$ cat src/rtl/cache_16_refill.sv
`default_nettype none
// ============================================================================
// Module      : cache_16_refill
// Description : Line-fill controller for the 16-word two-way cache. Fetches a
//               4-word block, places it on the 8-word fill bus, and pulses a
//               one-hot load strobe chosen by per-index round-robin victims.
//               Optional macro CACHE_REFILL_CRIT_FIRST_EN: critical-word-first
//               fetch order plus a critical-word output.
// Revision    : 1.0 - initial release
// ============================================================================
module cache_16_refill #(
   parameter int WIDTH     = 32,
   parameter int BLK_WORDS = 4,
   parameter int ADDR_W    = 5
) (
   input  logic                 clk,
   input  logic                 rst,
   input  logic                 miss_req,
   input  logic [1:0]           miss_tag,
   input  logic                 miss_index,
   input  logic [1:0]           miss_offset,
   output logic                 busy,
   output logic                 mem_rd,
   output logic [ADDR_W-1:0]    mem_addr,
   input  logic                 mem_ready,
   input  logic [WIDTH-1:0]     mem_rdata,
   output logic [1:0]           out_tag,
   output logic [WIDTH*8-1:0]   out_cache_bus,
   output logic [3:0]           is_load_bus,
   output logic                 fill_done,
   output logic                 crit_valid,
   output logic [WIDTH-1:0]     crit_data
);

   localparam logic [1:0] c_IDLE = 2'd0;
   localparam logic [1:0] c_REQ  = 2'd1;
   localparam logic [1:0] c_LOAD = 2'd2;

   localparam logic [1:0] c_CNT_LAST = 2'(BLK_WORDS - 1);

`ifdef CACHE_REFILL_CRIT_FIRST_EN
   localparam logic c_CRIT_FIRST = 1'b1;
`else
   localparam logic c_CRIT_FIRST = 1'b0;
`endif

   logic [1:0]          r_state;
   logic [1:0]          r_tag;
   logic                r_index;
   logic [1:0]          r_off_start;
   logic [1:0]          r_cnt;
   logic [1:0]          r_victim;
   logic [WIDTH*8-1:0]  r_bus;

   logic [1:0]          w_cur_off;
   logic [2:0]          w_slot;
   logic [1:0]          w_lsel;
   logic                w_hs;

   // Offset wraps naturally in 2 bits, giving the critical-word-first order.
   assign w_cur_off = r_off_start + r_cnt;
   // Bus word number is 7 - (4*index + offset), i.e. the bitwise inverse.
   assign w_slot    = ~{r_index, w_cur_off};
   assign w_lsel    = {r_victim[r_index], r_index};
   assign w_hs      = (r_state == c_REQ) && mem_ready;

   assign busy          = (r_state != c_IDLE);
   assign mem_rd        = (r_state == c_REQ);
   assign mem_addr      = ADDR_W'({r_tag, r_index, w_cur_off});
   assign out_tag       = r_tag;
   assign out_cache_bus = r_bus;
   assign fill_done     = (r_state == c_LOAD);
   assign is_load_bus   = (r_state == c_LOAD) ? (4'b1000 >> w_lsel) : 4'b0000;

   always_ff @(posedge clk or negedge rst) begin
      if (!rst) begin
         r_state     <= c_IDLE;
         r_tag       <= 2'b00;
         r_index     <= 1'b0;
         r_off_start <= 2'b00;
         r_cnt       <= 2'b00;
         r_victim    <= 2'b00;
         r_bus       <= '0;
      end else begin
         case (r_state)
            c_IDLE: begin
               if (miss_req) begin
                  r_state     <= c_REQ;
                  r_tag       <= miss_tag;
                  r_index     <= miss_index;
                  r_off_start <= c_CRIT_FIRST ? miss_offset : 2'b00;
                  r_cnt       <= 2'b00;
               end
            end
            c_REQ: begin
               if (mem_ready) begin
                  for (int j = 0; j < 8; j++) begin
                     if (w_slot == 3'(j)) begin
                        r_bus[j*WIDTH +: WIDTH] <= mem_rdata;
                     end
                  end
                  r_cnt <= r_cnt + 2'd1;
                  if (r_cnt == c_CNT_LAST) begin
                     r_state <= c_LOAD;
                  end
               end
            end
            c_LOAD: begin
               r_victim[r_index] <= ~r_victim[r_index];
               r_state           <= c_IDLE;
            end
            default: begin
               r_state <= c_IDLE;
            end
         endcase
      end
   end

`ifdef CACHE_REFILL_CRIT_FIRST_EN
   logic             r_crit_valid;
   logic [WIDTH-1:0] r_crit_data;

   always_ff @(posedge clk or negedge rst) begin
      if (!rst) begin
         r_crit_valid <= 1'b0;
         r_crit_data  <= '0;
      end else begin
         r_crit_valid <= w_hs && (r_cnt == 2'b00);
         if (w_hs && (r_cnt == 2'b00)) begin
            r_crit_data <= mem_rdata;
         end
      end
   end

   assign crit_valid = r_crit_valid;
   assign crit_data  = r_crit_data;
`else
   logic w_unused_hs;
   assign w_unused_hs = w_hs;
   assign crit_valid  = 1'b0;
   assign crit_data   = '0;
`endif

endmodule
`default_nettype wire

$ cat config.mk
export PLATFORM = ihp-sg13g2
export DESIGN_NAME = cache_16_refill
export DESIGN_NICKNAME = d
export VERILOG_FILES = /design/src/rtl/cache_16_refill.sv
export SDC_FILE = /design/constraint.sdc
export NUM_CORES = 1
export LEC_CHECK = 0
export BUFFER_PORTS_ARGS = -buffer_cell sg13g2_buf_2
export CAP_MARGIN = 15
export CORE_MARGIN = 22
export CORE_UTILIZATION = 52
export DETAILED_ROUTE_END_ITERATION = 10
export PLACE_DENSITY = 0.79
export SLEW_MARGIN = 20
export SYNTH_ARGS = -nofsm -noshare
export SYNTH_HDL_FRONTEND = slang
export SYNTH_SLANG_ARGS = --single-unit
export TNS_END_PERCENT = 5
$ cat constraint.sdc
create_clock -name clk -period 1.6 [get_ports clk]
set_clock_uncertainty 0.2 [all_clocks]
set_input_delay 0.24 -clock clk [delete_from_list [all_inputs] [get_ports clk]]
set_output_delay 0.24 -clock clk [all_outputs]
set_load 0.01 [all_outputs]
---- Yosys cells after proc, flatten, opt, wreduce, memory -nomap -nowiden ----
Index checks and enable logic that the tools add are counted.
cells by class
  bitwise gates (word level) .............. 2
  reduce and logical (&&, ||, !) cells .... 16
  multiplexer cells ....................... 13
  shifts and indexed selects .............. 1
  $lt $le $gt $ge ......................... 2
  add/subtract/negate cells ............... 1
  equal/unequal tests ..................... 13
operator list
  operator                                                                count
  3-bit AND reduction                                                     10
  3-bit equality test (second input constant)                             4
  2-bit 2-to-1 mux                                                        5
  2-bit case mux with 2 select lines                                      2
  3-bit by 2-bit equality test with 1-bit output (second input constant)  2
  2-bit equality test (second input constant)                             2
  4-bit 2-to-1 mux                                                        1
  2-bit by 1-bit != test with 1-bit output (second input constant)        2
  2-bit nonzero test                                                      2
  4-bit by 2-bit right shift with 4-bit output (first input constant)     1
  3-bit by 1-bit equality test with 1-bit output (second input constant)  1
  3-bit logical NOT                                                       1
  1-bit 2-to-1 mux                                                        3
  3-bit inverter                                                          1
  2-bit by 1-bit adder with 2-bit output (second input constant)          1
  2-bit bitwise mux                                                       1
  2-bit by 1-bit equality test with 1-bit output (second input constant)  1
  2-bit logical NOT                                                       1
  1-bit by 2-bit < comparator with 1-bit output (second input constant)   1
  2-bit != test (second input constant)                                   1
  2-bit AND reduction                                                     1
  1-bit demux with 1-bit select                                           1
  1-bit greater-or-equal comparator (second input constant)               1
  1-bit logical AND                                                       1
  1-bit inverter                                                          1
storage, ports and cells
  register bits ........................... 265
  bits of input ports ..................... 41

---- Longest topological paths before layout ----
  depth after elaboration ................. 5
  gate-level depth with buffers ........... 6

---- Worst setup path before layout ----
Ideal clock, no wire load.
  kind .................................... reg2reg
  start point ............................. register r_state[1]
  end point ............................... register r_bus[100] (netlist: out_cache_bus[100])
  setup time .............................. 0.122 ns
  data arrival time ....................... 1.054 ns
  buffers on the path ..................... 3
  required time ........................... 1.278 ns
  cell stages (with the launch flop) ...... 7
  setup slack ............................. 0.224 ns
  period minus slack after synthesis ...... 1.376 ns
  cells stage by stage .................... dfrbpq_1 buf_8 nand2b_1 buf_4 nor4_2 buf_8 mux2_1
between the ends
  longest elaborated chain between the ends .. 2
ends and longest elaborated chain
  item                                            RTL line  text
  start, declared                                 47        logic [1:0] r_state;
  start signal, assigned                          77        r_state <= c_IDLE;
  start signal, assigned                          88        r_state <= c_REQ;
  start signal, assigned                          104       r_state <= c_LOAD;
  2-bit by 1-bit equality test with 1-bit output  85        case (r_state)
  3-bit AND reduction (no source line)            -
  end signal, assigned by index                   99        r_bus[j*WIDTH +: WIDTH] <= mem_rdata;
  end, declared                                   53        logic [WIDTH*8-1:0] r_bus;
No other way between the ends.
A chain may end at the register's enable or synchronous reset.

---- Final worst setup path ----
  start point ............................. input port mem_ready
  end point ............................... register r_bus[104] (netlist: out_cache_bus[104])
between the ends
  longest elaborated chain between the ends .. 1
ends and longest elaborated chain
  item                                  RTL line  text
  start, declared                       25        input logic mem_ready,
  3-bit AND reduction (no source line)  -
No other way between the ends.

==> impl_metrics.toml <==
[clocking]
clock-root-buffer = "buf_8"
clock_sinks = 265
cts_buffer_depth = 3
clock_latency_ns = 0.30
tritoncts = "built"
htree_levels = 3
cts.reportedPaths.clkPinSlew_ns = 0.02
cts_buffers = 43

[detailed_routing]
vias_per_cell = 5.849
wirelength_um = 43560
postRouteAntennaNets = 0
drtIter0Drc = 300
via_count = 6440
drtPass1Iterations = 4
wl_per_cell_um = 39.57
drcViolationCount = 0

[floorplan]
start_util = 0.5293
rows = 50
dieArea_um2 = 55780
core_um2 = 36290
ios = 344
fp.dieH_um = 236.2
die_x_um = 236.2
n_tap_cell = 0

[critical_path]
slowest_stage = "dlygate4sd3_1"
ff2ff_path_depth = 5
r2r_slack_ns = 0.10
cp-start-kind = "input pin"
critPathCaptureType = "flip-flop"
arrival_ns = 1.50
critPathMaxStageDelay_ns = 0.35
r2r-end = "out_cache_bus[104]"
path_cells = "dlygate4sd3_1 -> buf_2 -> nand2_1 -> nor4_2 -> buf_8 -> buf_1 -> mux2_1"
critPathRequiredTime_ns = 1.58
crit_type = "input pin to flip-flop"
crit_start = "mem_ready"
cp_max_fo = 7
critPathTopFamily = "buffers and inverters"
r2r_start = "r_state[0]"
cp_num_buf_inv = 4

[layout]
fillers = 1387
post-route-util = 0.6910
area_delta_synth_final_pct = 30.55
regArea_um2 = 12980
drive_gt1_frac = 0.3806
multi_input_area_um2 = 5133
diodes = 0
final_nets = 1136

[power]
p_per_area_nw_per_um2 = 1100
p_leak_nw = 963.8
peakVddDrop_mv = 11.50

[synth]
synth_top_area_share = 0.6760
syn-cell-area_um2 = 19210
synthDistinctLibCells = 23
synth_warnings = 1
syn-instance-count = 666
syn_area_per_cell_um2 = 28.84
synth-seq-cells = 265
seq_area_frac_synth = 0.6760
synth.area.top_cells = "dfrbpq_1 68%, mux2_1 25%, buf_1 2.6%, buf_8 2.3%, buf_2 0.47%"
synth_area_leader_cell = "dfrbpq_1"

[global_routing]
grt_pass1_wl_um = 61780
grt_busiest_layer = "Metal2"
grt_usage = 0.1007
grt_max_degree = 9
use_metal3 = 0.1658
grtUsagemetal2 = 0.2435
grt_overflow = 0
antenna_found_initial = 0
grt_use_metal4 = 0.002149
first_global_vias = 7131

[placed_design]
io_buffers = 308
post-place-ws_ns = 0.06162
dp_hpwl_um = 32830
place_congestion = 0.6066

[sta]
tns_ns = 0
fin_ws_ns = 0.07677
tightest_slew_ns = 0.2552
max_freq_ghz = 0.6565
drv_fanout = 0
setup_viol = 0
hold_viol = 0
slew_viol_final = 0
maxSlewHeadroom = 0.8982
finalCritPeriodShare = 0.9520
whs_ns = 0.03547
period_minus_slack_ns = 1.523

[run]
cap_violations = 0

[outcome]
status = "finished clean"

[min_path]
hold_depth = 2
hp-start = "mem_rdata[31]"
min_to = "out_cache_bus[255]"
worst_hold_path_type = "input pin to flip-flop"
==> worst reg2reg max path, delay by kind of cell, from the launching register on <==
kind / cells / stage delay [ns]
DFF: 1 / 0.23
muxes: 1 / 0.20
and+or+nand+nor: 2 / 0.44
buffers and inverters: 2 / 0.31
==> flip-flops by register name (all words and copies together) (netlist names) <==
name and cells:
r_index 1, r_cnt 2, out_tag 2, r_state 2, r_victim 2, out_cache_bus 256
==> stage by stage <==
stage	area, um^2	power [mW]	instances
after global placement	22370	21.31	1012
after CTS	25040	27.62	1099
after global routing	25070	28.57	1101
final	25070	27.57	1101
after detailed placement	22370	21.47	1012
after floorplan	19440	17.78	698
==> worst max path at each step <==
| stage | endpoint | slack [ns] | cells past startpoint |
|---|---|---|---|
| 2_1_floorplan | out_cache_bus[100] | 0.22 | 6 |
| 3_3_place_gp | out_cache_bus[47] | 0.11 | 5 |
| 3_5_place_dp | out_cache_bus[50] | 0.06 | 5 |
| 4_1_cts | out_cache_bus[50] | 0.05 | 5 |
| 5_1_grt | is_load_bus[2] | -0.007 | 6 |
| 6_report | out_cache_bus[104] | 0.08 | 7 |
==> final cells by class <==
cell class                      instances  area share
Tie cell                               33    0.009552
Sequential cell                       265      0.5178
Timing Repair Buffer                  451      0.1842
Inverter                                4   0.0008684
Clock inverter                          1   0.0002171
Multi-Input combinational cell        297      0.2047
Clock buffer                           50     0.08264
==> routing by layer <==
metal,part of all wire,wire (um)
Metal2,0.53,22990
Metal3,0.46,19880
Metal4,0.016,679
Metal5,0.00023,10
==> power breakdown <==
group,total [mW],internal [mW],switching [mW]
clock network,6.08,4.12,1.96
registers,14.7,13.4,1.23
logic,6.84,3.85,2.99
total,27.6,21.4,6.18
==> what timing repair did <==
item	in CTS	in global routing
hold buffers	36	1
gates resized for setup	0	2
endpoints found under the hold margin	241	2
setup buffers	0	1
endpoints found under the setup margin	0	29
==> placed cells by master, fill, tap and decap left out <==
cell type      count
and2_1             1
and3_1             1
buf_1             53
buf_16            41
buf_2            329
buf_4             12
buf_8             29
dfrbpq_1         265
dlygate4sd3_1     37
inv_1              5
mux2_1           261
nand2_1            3
nand2b_1           4
nand3_1            1
nand3b_1           3
nor2_1             4
nor2_2             2
nor3_1             3
nor3_2             4
nor4_2             2
o21ai_1            4
or2_1              2
tielo             33
xnor2_1            1
xor2_1             1
==> cell usage after synthesis, drive strengths merged <==
master / number
tielo: 1
nor4: 2
inv: 4
nor3: 7
buf: 99
xor2: 1
o21ai: 4
nand3b: 3
and2: 1
nand3: 1
or2: 2
nor2: 6
nand2: 3
xnor2: 1
mux2: 261
dfrbpq: 265
nand2b: 4
and3: 1
==> cells by family (layout without fill, tap and decap cells) <==
| group | Yosys count | after routing | share of synthesized area |
|---|---|---|---|
| simple gates | 30 | 30 | 0.01729 |
| other cells | 1 | 33 | 0.0003779 |
| mux | 261 | 261 | 0.2466 |
| flops | 265 | 265 | 0.6760 |
| buf+inv | 103 | 506 | 0.05640 |
| compound gates | 4 | 4 | 0.001889 |
| xor+xnor | 2 | 2 | 0.001512 |
Note: power is estimated with default switching activity, not from simulation.
